--- src/rtl/fifo_arb_pkg.sv ---
// Shared definitions for the FIFO write-port arbiter.
// Holds the default geometry and the two-state FSM encoding used by
// fifo_wr_arbiter.
package fifo_arb_pkg;

  localparam int unsigned DefDataWidth = 8;
  localparam int unsigned DefNumReq    = 4;
  localparam int unsigned DefMaxBurst  = 4;

  typedef logic [0:0] state_t;

  localparam state_t StIdle  = 1'b0;
  localparam state_t StBurst = 1'b1;

endpackage

--- src/rtl/rr_pick.sv ---
// Combinational round-robin priority picker.
// Ports:
//   req   - request vector, one bit per requester
//   last  - index of the requester that is given lowest priority
//   valid - high when at least one req bit is set
//   index - first requester with req set, searching upward from last+1
module rr_pick
  import fifo_arb_pkg::*;
#(
  parameter int unsigned NUM_REQ = DefNumReq,
  localparam int unsigned IdxW   = $clog2(NUM_REQ)
) (
  input  logic [NUM_REQ-1:0] req,
  input  logic [IdxW-1:0]    last,
  output logic               valid,
  output logic [IdxW-1:0]    index
);

  logic [IdxW-1:0] cand;

  // Offsets 1..NUM_REQ visit every requester once, ending on last itself.
  always_comb begin
    valid = 1'b0;
    index = '0;
    cand  = '0;
    for (int unsigned k = 1; k <= NUM_REQ; k++) begin
      cand = IdxW'((32'(last) + k) % NUM_REQ);
      if (!valid && req[cand]) begin
        valid = 1'b1;
        index = cand;
      end
    end
  end

endmodule

--- src/rtl/fifo_wr_arbiter.sv ---
// Round-robin arbiter sharing the asynchronous FIFO's single write port
// among NUM_REQ requesters in the write clock domain. Bursts are bounded
// to MAX_BURST accepted beats; writes are held off while the FIFO is full.
// Ports:
//   wr_clk, rst    - write-domain clock, async active-high reset
//   req, req_data  - per-requester level request and packed data
//   gnt            - one-hot grant; a beat moves when req[i] & gnt[i]
//   fifo_full      - FIFO full flag, gates the grant combinationally
//   fifo_overflow  - FIFO overflow flag, latched into err_overflow
//   wr_en, wdata   - FIFO write port
//   owner          - current or most recent burst owner
//   err_overflow   - sticky overflow error, cleared only by rst
module fifo_wr_arbiter
  import fifo_arb_pkg::*;
#(
  parameter int unsigned DATA_WIDTH = DefDataWidth,
  parameter int unsigned NUM_REQ    = DefNumReq,
  parameter int unsigned MAX_BURST  = DefMaxBurst
) (
  input  logic                          wr_clk,
  input  logic                          rst,
  input  logic [NUM_REQ-1:0]            req,
  input  logic [NUM_REQ*DATA_WIDTH-1:0] req_data,
  output logic [NUM_REQ-1:0]            gnt,
  input  logic                          fifo_full,
  input  logic                          fifo_overflow,
  output logic                          wr_en,
  output logic [DATA_WIDTH-1:0]         wdata,
  output logic [$clog2(NUM_REQ)-1:0]    owner,
  output logic                          err_overflow
);

  localparam int unsigned IdxW = $clog2(NUM_REQ);
  localparam int unsigned CntW = $clog2(MAX_BURST + 1);

  state_t          state_q, state_d;
  logic [IdxW-1:0] owner_q, owner_d;
  logic [IdxW-1:0] last_owner_q, last_owner_d;
  logic [CntW-1:0] burst_cnt_q, burst_cnt_d;
  logic            err_q;

  logic            pick_valid;
  logic [IdxW-1:0] pick_idx;
  logic [IdxW-1:0] pick_last;
  logic            last_beat;
  logic            burst_end;

  // In BURST the handoff pick treats the current owner as lowest priority;
  // in IDLE the owner register already equals last_owner or its reset value.
  assign pick_last = (state_q == StBurst) ? owner_q : last_owner_q;

  rr_pick #(
    .NUM_REQ (NUM_REQ)
  ) u_rr_pick (
    .req   (req),
    .last  (pick_last),
    .valid (pick_valid),
    .index (pick_idx)
  );

  // Write port: purely combinational so an accepted beat lands on this edge.
  always_comb begin
    gnt   = '0;
    wr_en = 1'b0;
    wdata = '0;
    if (state_q == StBurst) begin
      gnt[owner_q] = req[owner_q] & ~fifo_full;
      wr_en        = |(req & gnt);
      if (wr_en) begin
        wdata = req_data[owner_q*DATA_WIDTH +: DATA_WIDTH];
      end
    end
  end

  assign last_beat = wr_en && (burst_cnt_q == CntW'(MAX_BURST - 1));
  // A full-stalled cycle keeps req[owner] high and accepts nothing: no exit.
  assign burst_end = !req[owner_q] || last_beat;

  always_comb begin
    state_d      = state_q;
    owner_d      = owner_q;
    last_owner_d = last_owner_q;
    burst_cnt_d  = burst_cnt_q;
    unique case (state_q)
      StIdle: begin
        if (pick_valid) begin
          owner_d     = pick_idx;
          burst_cnt_d = '0;
          state_d     = StBurst;
        end
      end
      StBurst: begin
        if (wr_en) begin
          burst_cnt_d = burst_cnt_q + 1'b1;
        end
        if (burst_end) begin
          last_owner_d = owner_q;
          if (pick_valid) begin
            owner_d     = pick_idx;
            burst_cnt_d = '0;
          end else begin
            state_d = StIdle;
          end
        end
      end
      default: state_d = StIdle;
    endcase
  end

  always_ff @(posedge wr_clk or posedge rst) begin
    if (rst) begin
      state_q      <= StIdle;
      owner_q      <= '0;
      last_owner_q <= IdxW'(NUM_REQ - 1);
      burst_cnt_q  <= '0;
      err_q        <= 1'b0;
    end else begin
      state_q      <= state_d;
      owner_q      <= owner_d;
      last_owner_q <= last_owner_d;
      burst_cnt_q  <= burst_cnt_d;
      err_q        <= err_q | fifo_overflow;
    end
  end

  assign owner        = owner_q;
  assign err_overflow = err_q;

endmodule

--- config.mk ---
export PLATFORM = ihp-sg13g2
export DESIGN_NAME = fifo_wr_arbiter
export DESIGN_NICKNAME = d
export VERILOG_FILES = /design/src/rtl/fifo_arb_pkg.sv /design/src/rtl/rr_pick.sv /design/src/rtl/fifo_wr_arbiter.sv
export SDC_FILE = /design/constraint.sdc
export NUM_CORES = 1
export LEC_CHECK = 0
export BUFFER_PORTS_ARGS = -buffer_cell sg13g2_buf_2
export CORE_UTILIZATION = 30
export CTS_BUF_LIST = sg13g2_buf_16
export CTS_CLUSTER_DIAMETER = 80
export DETAILED_ROUTE_END_ITERATION = 10
export SYNTH_ARGS = -nofsm -noshare
export SYNTH_HDL_FRONTEND = slang
export SYNTH_SLANG_ARGS = --single-unit
--- constraint.sdc ---
create_clock -name wr_clk -period 2.1 [get_ports wr_clk]
set_input_delay 0.105 -clock wr_clk [delete_from_list [all_inputs] [get_ports wr_clk]]
set_output_delay 0.105 -clock wr_clk [all_outputs]
set_load 0.01 [all_outputs]
After elaboration in Yosys (flattened, before gate mapping)
Cells that the tools add are included.

storage, ports and cells
  word-level logic and storage cells = 74
  bits of input ports = 40
  memories kept = 0
  RAM bits = 0
  bits in latches = 0
  bits in read-only memories = 0
  register bits = 9
  output and inout port bits = 16

operators by class
  muxes and demuxes = 36
  $add $sub $neg = 5
  reductions and logical operators = 12
  bitwise operators = 6
  equality and inequality tests = 3
  divide/modulo/power cells = 0
  shift operators = 1
  order comparisons = 6
  multipliers = 0

operator list
  operator                                                           count
  indexed part select 32 x 6 -> 8 bit                                1
  2-to-1 mux 8 bit                                                   2
  < comparator 2 x 3 -> 1 bit, second input constant                 5
  2-to-1 mux 2 bit                                                   7
  2-to-1 mux 1 bit                                                   13
  2-to-1 mux 3 bit                                                   4
  binary-select mux 1 bit (select 2 bit)                             5
  AND 4 bit                                                          2
  one-hot mux 3 bit (2 select lines)                                 1
  logical AND 1 bit                                                  5
  adder 2 x 1 -> 2 bit, second input constant                        2
  adder 2 bit, second input constant                                 2
  zero test 1 bit                                                    4
  2-to-1 mux 4 bit                                                   1
  one-hot mux 2 bit (2 select lines)                                 1
  OR reduction 4 bit                                                 1
  adder 3 x 1 -> 3 bit, second input constant                        1
  == test 3 x 2 -> 1 bit, second input constant                      1
  demux 1 bit (select 2 bit)                                         1
  greater-or-equal comparator 2 x 1 -> 1 bit, second input constant  1
  inequality test 2 x 1 -> 1 bit, second input constant              1
  inequality test 2 bit, second input constant                       1
  NOT 1 bit                                                          2
  one-hot mux 1 bit (2 select lines)                                 1
  4 further kinds                                                    4

Depth between registers and ports, before layout
Gate-level depths: netlist (run 1).

  depth in word-level cells = 17
  gate-level depth with buffers = 7

Cells and area by module
A second synthesis (run 1) with hierarchy kept.

second synthesis, totals
  cell total of the unflattened synthesis = 110
  area, all modules = 1658.2 µm²

modules (own cells, without submodules)
  module           times used  area an instance (µm²)  cells each
  fifo_wr_arbiter  1           1509.5                  95
  rr_pick          1           148.7                   15

Worst setup path after synthesis (run 1)
Ideal clock, no wire load.

  path kind = reg2out
  start = register owner_q[1], in the netlist owner[1]
  end = output wdata[0]
  arrival time = 0.945 ns
  required time = 1.995 ns
  cell stages (with the launch flop) = 5
  path slack = 1.050 ns
  buffers on the path = 2
  cells stage by stage = dfrbpq_1 buf_8 buf_1 mux4_1 and2_1

on the way
  word-level cells in the longest chain between the ends = 9
  elaborated cells between the ends (all ways) = 14
  classes of those cells = order compare (2); shift (1); mux (6); bitwise (3); reduce/logical (2)

ends and longest elaborated chain
  element                                                                                                                 line                    RTL
  start: declaration                                                                                                      fifo_wr_arbiter.sv:37   logic [IdxW-1:0] owner_q, owner_d;
  start signal: assignment                                                                                                fifo_wr_arbiter.sv:119  owner_q <= owner_d;
  < comparator 2 x 3 -> 1 bit (not written as such) / greater-or-equal comparator 2 x 1 -> 1 bit (equally long branches)  fifo_wr_arbiter.sv:67   gnt[owner_q] = req[owner_q] & ~fifo_full;
  logical AND 1 bit (not written as such)                                                                                 fifo_wr_arbiter.sv:67
  2-to-1 mux 1 bit (not written as such)                                                                                  fifo_wr_arbiter.sv:67
  demux 1 bit (select 2 bit)                                                                                              fifo_wr_arbiter.sv:67
  AND 4 bit (no line)                                                                                                     -
  AND 4 bit                                                                                                               fifo_wr_arbiter.sv:68   wr_en = |(req & gnt);
  OR reduction 4 bit                                                                                                      fifo_wr_arbiter.sv:68
  2-to-1 mux 8 bit (*)                                                                                                    fifo_wr_arbiter.sv:69   if (wr_en) begin
  2-to-1 mux 8 bit (*)                                                                                                    fifo_wr_arbiter.sv:66   if (state_q == StBurst) begin
  end: declaration                                                                                                        fifo_wr_arbiter.sv:28   output logic [DATA_WIDTH-1:0] wdata,

Every way passes the cells marked *; elsewhere a longest branch is shown, timed or not. The select of a mux whose other input is x is not followed.

Final worst setup path (run 1)
Ends and elaborated chain as after synthesis.

==> results.yml, run 1 <==
run_status:
  status: "finished, final reports clean"
power_and_ir_drop:
  ir_drop_v: 0.006818
  p_leak_nw: 156.7
  powerDensity_nw_per_um2: 562.7
hold_path:
  hp-class: "in -> reg"
global_route:
  antenna_found_initial: 0
  grt_max_degree: 9
  grt_pass1_vias: 817
  grt_remaining_overflow: 0
  grt_first_pass_wirelength_um: 5803
  grtUsageTotal_pct: 5.201
sta:
  rsz0062_at_grt: "no"
  setup_tns_ns: 0
  fmax_mhz: 707.7
  skew_ns: 0.0002939
  period_needed_ns: 1.413
  drv_fanout: 0
  finalSetupViolations: 0
  fin_crit_sh_pct: 67.28
  finalMaxSlewViolations: 0
  tightest_slew_ns: 0.2888
  finalHoldViolations: 0
  max_slew_margin_pct: 88.48
synthesis:
  yosys_warnings: 1
  synth.ff_latch_count: 9
  synth_top_cell_by_area: "dfrbpq_1"
  syn-instance-count: 77
  yosysSeqAreaShare_pct: 32.57
  synth_top_area_share_pct: 32.57
  syn-cell-area_um2: 1354
  synth.avg_cell_area_um2: 17.58
  ys.flop_type: "dfrbpq_1"
  synth_fp_nets: 117
  synth.area.top_cells: "dfrbpq_1 33%, mux4_1 25%, and2_1 6.0%, mux2_1 5.4%, nand2_1 4.8%"
  ys_types: 18
die:
  taps: 0
  num_rows: 17
  io_pins: 56
  core_um2: 4287
  die_y_um: 102.2
  die_x_um: 102.2
  die-area_um2: 10440
  initial_core_util_pct: 31.57
layout:
  area_growth_pct: 45.44
  multiInputGateArea_um2: 809.2
  nNetsFinal: 178
  utilization_pct: 45.92
  ff_latch_area_um2: 440.9
  final.fill_count: 274
  fin_cells: 137
  insertedDiodeCount: 0
  postLayoutCellArea_um2: 1969
  drive_above_1_share_pct: 43.80
routing:
  first_pass_iters: 4
  viasPerCell: 5.423
  drc_errors: 0
  routed_wl_um: 3702
  vias: 743
  drt-wirelength-per-cell_um: 27.02
  ant_nets: 0
  drt-initial-drc-count: 44
placement:
  dpl.hpwl_um: 3232
  numPortBuffers: 55
  dp.cells: 133
  placed_cell_area_um2: 1827
  globalplace.congestion: 0.6191
clock_network:
  cts.htree.levels: 1
  root_buffer: "buf_16"
  hold_buffers: 0
  cts-resized-gates: 0
  clk_pin_slew_ns: 0.02
  cts_tree: "done"
  cts_sinks: 9
  clock_latency_ns: 0.12
  clk_path_buf_depth: 2
  post_cts.repair.setup_buffers: 0
  numCtsBuffers: 3
critical_path:
  critical_path.max_fanout: 7
  cp-start-kind: "flip-flop"
  critPathKind: "reg -> out"
  arrival_ns: 1.31
  cp.required_ns: 2.00
  endpoint_kind: "primary output"
run:
  cap_violations: 0
layer usage:
metal	up-vias	track usage (%)	wire length [µm]
Metal1	411	-	-
Metal2	330	12.05	1747
Metal3	2	9.113	1950
Metal4	0	0	4
Metal5	-	0	0
final cells by class:
| class | count | share of cell area, % |
|---|---|---|
| sequential | 9 | 22.40 |
| multi-input combinational | 57 | 41.11 |
| clock inverter | 1 | 0.2765 |
| timing repair buffer | 60 | 27.19 |
| inverter | 7 | 2.120 |
| clock buffer | 3 | 6.912 |
power breakdown:
| group | total [mW] | switching (mW) | internal (mW) |
|---|---|---|---|
| Sequential | 0.333 | 0.0359 | 0.297 |
| Clock | 0.267 | 0.0577 | 0.209 |
| Combinational | 0.508 | 0.208 | 0.300 |
path summary, 6_finish.rpt:
path,endpoint,cells after the start,start,slack [ns]
setup / recovery,wdata[0],5,owner[1],0.69
hold / removal,err_overflow,2,fifo_overflow,0.15
setup reg to reg,burst_cnt_q[1],6,owner[1],0.99
hold reg to reg,burst_cnt_q[2],2,burst_cnt_q[2],0.28
max in group asynchronous,owner[0],3,rst,1.62
min in group asynchronous,err_overflow,2,rst,0.19
critical path, cell delays in order (launching register included):
cell and delay [ns]:
dfrbpq_1 0.26, buf_1 0.18, buf_1 0.29, mux4_1 0.30, and2_1 0.08, buf_2 0.08
layout by cell type (no fill, tap or decap), drive strengths merged, types with 2 or more instances in the layout:
cell type / n
a221oi: 2
and2: 9
buf: 63
dfrbpq: 9
inv: 8
mux2: 4
mux4: 9
nand2: 9
nor2: 6
nor2b: 2
nor3: 5
o21ai: 7
synthesized netlist by cell type, types with 2 or more instances:
library cell and count:
nand2_1 9, nor3_1 5, inv_2 2, a221oi_1 2, o21ai_1 7, mux2_1 4
nor2b_1 2, dfrbpq_1 9, inv_1 5, buf_1 2, buf_8 2, and2_1 9
nor2_1 6, mux4_1 9
flip-flops by register name, indices dropped and copies added, names as in the netlist:
register	count
state_q	1
err_overflow	1
last_owner_q	2
owner	2
burst_cnt_q	3
per-stage QoR:
step | hold slack [ns] | total power, mW | worst slack (ns)
finish | 0.1530 | 1.108 | 0.6870
global route | 0.1538 | 1.170 | 0.5765
CTS | 0.1462 | 1.115 | 0.6639
detailed placement | 0.2726 | 0.8462 | 0.7995
global placement | 0.2708 | 0.8323 | 0.8485
floorplan | 0.2102 | 0.7301 | 1.050
cells by family after synthesis:
family	share of synthesized area (%)
buf+inv	7.641
compound gates	7.507
simple gates	19.44
xor+xnor	2.145
mux	30.70
flops	32.57
Power figures use the tool's default switching activity.
==> run 2, diff against run 1 <==
ABC_AREA = 1   (was not set)
clock period = 1.2 ns   (was 2.1 ns; I/O delays follow)
==> run 2 against run 1 <==
Effect of this change:
- the run now ends with setup timing unresolved
- utilization up 13 points
- final cell count up 86%
- critical path type is now reg -> reg
- critical endpoint is now owner[1]
- clock skew about the same
- routed wire length up 36%
- first-iteration DRC count unchanged
- via count up 73%
- sequential share of layout area down 7.1 points
- non-clock buffer count up 46
- sequential power up 84%
- highest routed layer is now Metal5
- critical path depth up 7
- sequential cell count unchanged
- hold slack worse by 0.044 ns
==> results.yml, run 2 <==
run_status:
  status: "finished, violations left"
  violations: "setup timing"
routing:
  drt-initial-drc-count: 44
  vias: 1288
  drt-wirelength-per-cell_um: 19.70
  routed_wl_um: 5024
  ant_nets: 0
  viasPerCell: 5.051
  first_pass_iters: 4
  drc_errors: 0
synthesis:
  synth.ff_latch_count: 9
  synth_common_cells: "44 x nand2_1, 16 x a22oi_1, 14 x inv_1, 14 x nor2_1"
  syn-instance-count: 146
  synth_most_common_cell: "nand2_1"
  synth_fp_nets: 186
  syn-cell-area_um2: 1602
  synth.avg_cell_area_um2: 10.97
  yosysSeqAreaShare_pct: 27.53
  ys_types: 23
  synth_top_area_share_pct: 27.53
  yosys_warnings: 1
  ys.flop_type: "dfrbpq_1"
  synth_top_cell_by_area: "dfrbpq_1"
  synth.area.top_cells: "dfrbpq_1 28%, nand2_1 20%, a22oi_1 11%, nor2_1 6.3%, a21oi_1 5.1%"
die:
  taps: 0
  num_rows: 18
  io_pins: 56
  initial_core_util_pct: 32.49
  core_um2: 4932
  die_x_um: 108.1
  die-area_um2: 11680
  die_y_um: 108.1
critical_path:
  endpoint_kind: "flip-flop"
  critPathKind: "reg -> reg"
  r2r_slack_ns: -0.06
  timing.rr.start: "owner[0]"
  worstReg2RegEnd: "owner[1]"
  cp.required_ns: 1.20
  crit_start: "owner[0]"
  critical_path.max_fanout: 6
  cp-start-kind: "flip-flop"
  r2r_cells: 12
  arrival_ns: 1.27
power_and_ir_drop:
  switching_share_pct: 39.99
  p_int_mw: 1.883
  p_comb_share_pct: 65.8
  switchingPower_mw: 1.255
  p_leak_nw: 146.3
  p_clk_share_pct: 14.6
  ir_drop_v: 0.01398
  power.share.sequential_pct: 19.6
  powerDensity_nw_per_um2: 1078
global_route:
  grtUsageTotal_pct: 5.714
  grt_max_degree: 9
  grt_remaining_overflow: 0
  grt_first_pass_wirelength_um: 7855
  antenna_found_initial: 0
  grt_pass1_vias: 1318
clock_network:
  clk_path_buf_depth: 2
  cts.htree.levels: 1
  root_buffer: "buf_16"
  clock_latency_ns: 0.12
  clk_pin_slew_ns: 0.02
  numCtsBuffers: 3
  cts_sinks: 9
  cts_tree: "done"
sta:
  skew_ns: 0.0003492
  finalMaxSlewViolations: 0
  rsz0062_at_grt: "yes"
  finalSetupViolations: 7
  finalHoldViolations: 0
  drv_fanout: 0
  max_slew_margin_pct: 92.29
  tightest_slew_ns: 0.1933
  fin_crit_sh_pct: 105.3
  period_needed_ns: 1.264
  fmax_mhz: 791.4
  fin_ws_ns: -0.06361
  holdWs_ns: 0.1092
layout:
  final_common_cell: "buf_2"
  area_growth_pct: 81.77
  drive_above_1_share_pct: 49.41
  insertedDiodeCount: 0
  layout_common_cells: "59 x buf_2, 43 x buf_1, 26 x nand2_1"
  nNetsFinal: 296
  largest_register_ffs: 3
  final.fill_count: 298
  postLayoutCellArea_um2: 2912
  largest_register: "burst_cnt_q"
  fin_cells: 255
placement:
  dpl.hpwl_um: 4010
  placed_cell_area_um2: 2351
  globalplace.congestion: 0.6257
  numPortBuffers: 55
  dp.cells: 232
run:
  cap_violations: 0
hold_path:
  hold_depth: 2
  hp-class: "in -> reg"
  hp-start: "fifo_overflow"
  min_delay_worst_endpoint: "err_overflow"
-- run 2: stage by stage --
step | setup TNS, ns | utilization (%) | power, mW | setup slack [ns]
after floorplan | -0.1127 | - | 1.509 | -0.04276
after detailed placement | -0.2473 | 47.68 | 2.106 | -0.06785
after global routing | -1.448 | 59.05 | 3.396 | -0.1732
final | -0.2475 | 59.05 | 3.139 | -0.06361
after CTS | -0.2524 | 56.14 | 2.900 | -0.04139
after global placement | -0.1419 | 47.68 | 2.105 | -0.05219
-- run 2: routing by layer --
layer	GRT usage, %	up-vias	routed length, µm
Metal2	12.59	547	2399
Metal4	0	6	86
Metal1	-	705	-
Metal5	0	-	24
Metal3	10.48	30	2514
-- run 2: repair_timing --
action                                  CTS  global route
pin swaps                                15             8
endpoints found under the hold margin     0             0
hold buffers                              0             0
gates resized for setup                  29            21
setup buffers                            15             5
endpoints found under the setup margin   18            20
-- run 2: critical path, stage by stage (launching register included) --
cell	delay, ns
dfrbpq_2	0.23
nand2_2	0.07
buf_1	0.09
nand2_2	0.07
nand2_1	0.08
nand3_1	0.08
nand2_1	0.09
inv_1	0.07
nand2_2	0.07
buf_1	0.07
o21ai_1	0.13
nand2_2	0.07
nand2_1	0.03
-- run 2: cell families after synthesis --
kind of cell | synth area share (%)
xor gates and xnor gates | 0.9063
DFF | 27.53
and+or+nand+nor | 46.11
buffers and inverters | 7.477
AOI/OAI and AO/OA | 17.98
-- run 2: worst max-delay path by stage --
stage | end | slack (ns) | depth (start not counted)
after floorplan | owner[1] | -0.04 | 10
after global placement | owner[1] | -0.05 | 11
after detailed placement | owner[0] | -0.07 | 12
after CTS | owner[0] | -0.04 | 11
after global routing | owner[1] | -0.17 | 12
final | owner[1] | -0.06 | 12
-- run 2: cell type report --
cell class                      instances  area, µm²  area share (%)
Multi-Input combinational cell        118       1196           41.06
Timing Repair Buffer                  106       1007           34.58
Sequential cell                         9      446.3           15.33
Clock buffer                            3      136.1           4.673
Inverter                               18      121.6           4.174
Clock inverter                          1      5.443          0.1869
-- run 2: power by group through the flow --
stage	Clock (mW)	Sequential [mW]	Combinational [mW]
2_1_floorplan	0	0.610	0.899
3_3_place_gp	0	0.615	1.49
3_5_place_dp	0	0.615	1.49
4_1_cts	0.463	0.614	1.82
5_1_grt	0.481	0.624	2.29
6_report	0.459	0.614	2.07
==> run 3, diff against run 2 <==
CORE_AREA = 18 18 81 84   (was not set)
CORE_UTILIZATION = not set   (was 30)
DIE_AREA = 0 0 99 102   (was not set)
PLACE_DENSITY = 0.75   (was not set)
==> run 3 against run 2 <==
Effect of this change:
- the run still ends with setup timing unresolved
- clock-buffer cell count did not move
- routed wire length rose by 2.3%
- utilization rose by 8.4 points
- non-clock buffer count fell by 14
- combinational power fell by 12%
- total power fell by 7.4%
- largest cell class unchanged
- largest power group unchanged
==> results.yml, run 3 (synthesized netlist as in run 2, its figures left out) <==
run_status:
  status: "finished, violations left"
  violations: "setup timing"
critical_path:
  r2r_cells: 12
  worstSetupEndpoint: "owner[0]"
  critical_path.max_fanout: 6
  timing.rr.start: "owner[1]"
  crit_top_cell: "nand2_1"
  r2r_slack_ns: -0.03
  cp-start-kind: "flip-flop"
  cpPeakStageDelay_ns: 0.24
  endpoint_kind: "flip-flop"
  arrival_ns: 1.24
  worstReg2RegEnd: "owner[0]"
  critPathKind: "reg -> reg"
  cp.buffers_inverters: 1
  crit_path_cell_trace: "nand2_1 > nand2_2 > xnor2_1 > nand2_2 > nand2_2 > buf_1 > nand2_1 > nand2_1 > nand3_1 > nand2_1 > nand2_1 > nand2_1"
  crit_start: "owner[1]"
  path_depth: 12
  cp.required_ns: 1.20
  crit_family: "simple AND/OR/NAND/NOR gates"
  cp_slowest_cell: "dfrbpq_2"
sta:
  fmax_mhz: 810.2
  period_needed_ns: 1.234
  tightest_slew_ns: 0.2290
  drv_fanout: 0
  fin_crit_sh_pct: 102.9
  finalHoldViolations: 0
  fin_ws_ns: -0.03427
  finalMaxSlewViolations: 0
  finalSetupViolations: 4
  skew_ns: 0.0009695
  max_slew_margin_pct: 90.87
  rsz0062_at_grt: "yes"
routing:
  ant_nets: 0
  drt-wirelength-per-cell_um: 21.32
  routed_wl_um: 5139
  drt-initial-drc-count: 98
  viasPerCell: 5.419
  first_pass_iters: 4
  vias: 1306
  drc_errors: 0
die:
  die_x_um: 99
  die-area_um2: 10100
  initial_core_util_pct: 39.95
  io_pins: 56
  die_y_um: 102
  taps: 0
  core_um2: 4010
  num_rows: 17
clock_network:
  cts_sinks: 9
  numCtsBuffers: 3
  cts_tree: "done"
  hold_buffers: 0
  root_buffer: "buf_16"
  clock_latency_ns: 0.12
  cts.htree.levels: 1
  clk_pin_slew_ns: 0.02
  clk_path_buf_depth: 2
layout:
  postLayoutCellArea_um2: 2705
  final_common_cell: "buf_2"
  drive_above_1_share_pct: 49.79
  nNetsFinal: 282
  largest_register: "burst_cnt_q"
  multiInputGateArea_um2: 1170
  layout_common_cells: "60 x buf_2, 30 x nand2_1, 29 x buf_1"
  final.fill_count: 195
  fin_cells: 241
  largest_register_ffs: 3
  utilization_pct: 67.47
  insertedDiodeCount: 0
  ff_latch_area_um2: 446.3
  area_growth_pct: 68.86
power_and_ir_drop:
  ir_drop_v: 0.01517
  powerDensity_nw_per_um2: 1074
  p_leak_nw: 107.0
  power_mw: 2.907
global_route:
  grtUsageTotal_pct: 6.539
  antenna_found_initial: 0
  grt_remaining_overflow: 0
  grt_pass1_vias: 1249
  grt_max_degree: 9
  grt_first_pass_wirelength_um: 7531
placement:
  dpl.hpwl_um: 4060
  numPortBuffers: 55
  dp.cells: 216
  placed_cell_area_um2: 2217
  globalplace.congestion: 0.4947
run:
  cap_violations: 0
hold_path:
  hp-class: "in -> reg"
==> run 3: where the power goes <==
part | total, mW | internal, mW | switching, mW
Clock | 0.471 | 0.366 | 0.105
Combinational | 1.83 | 0.792 | 1.04
Sequential | 0.607 | 0.541 | 0.0660
==> run 3: final cells by class <==
type                       count  share of cell area [%]
sequential                     9                   16.50
inverter                      18                   4.494
clock inverter                 1                  0.2012
clock buffer                   3                   5.030
multi-input combinational    118                   43.26
timing repair buffer          92                   30.52
==> run 3: worst register-to-register path, delay by kind of cell, from the launching register on <==
kind | cells | stage delay [ns]
buf+inv | 1 | 0.07
xor+xnor | 1 | 0.18
simple gates | 10 | 0.64
flops | 1 | 0.24
==> run 3: routing by layer <==
layer,routed length [µm],share of wire [%],up-vias,track usage [%]
Metal1,-,-,679,-
Metal2,2471,48,584,15.47
Metal3,2493,49,43,10.93
Metal4,173,3.4,0,0.1881
Metal5,0,0,-,0
==> run 3: how the worst min path moves through the flow <==
stage / cells after the start / slack (ns) / to / from
after global placement: 2 / 0.23 / err_overflow / fifo_overflow
after global routing: 2 / 0.11 / err_overflow / fifo_overflow
after floorplan: 1 / 0.16 / wr_en / fifo_full
final: 2 / 0.11 / err_overflow / fifo_overflow
after CTS: 2 / 0.11 / err_overflow / fifo_overflow
after detailed placement: 2 / 0.23 / err_overflow / fifo_overflow
==> run 3: repair_timing <==
item / in CTS / in global routing
resized for setup: 21 / 22
endpoints found under the hold margin: 0 / 0
endpoints found under the setup margin: 17 / 20
setup buffers: 12 / 9
pin swaps: 11 / 6
==> run 3: stage by stage <==
step,worst slack [ns],hold WS [ns],TNS (ns)
6_report,-0.03427,0.1077,-0.09439
5_1_grt,-0.1557,0.1060,-1.382
4_1_cts,-0.03114,0.1062,-0.09197
3_5_place_dp,-0.07777,0.2311,-0.2903
3_3_place_gp,-0.01760,0.2270,-0.05243
2_1_floorplan,-0.04276,0.1581,-0.1127
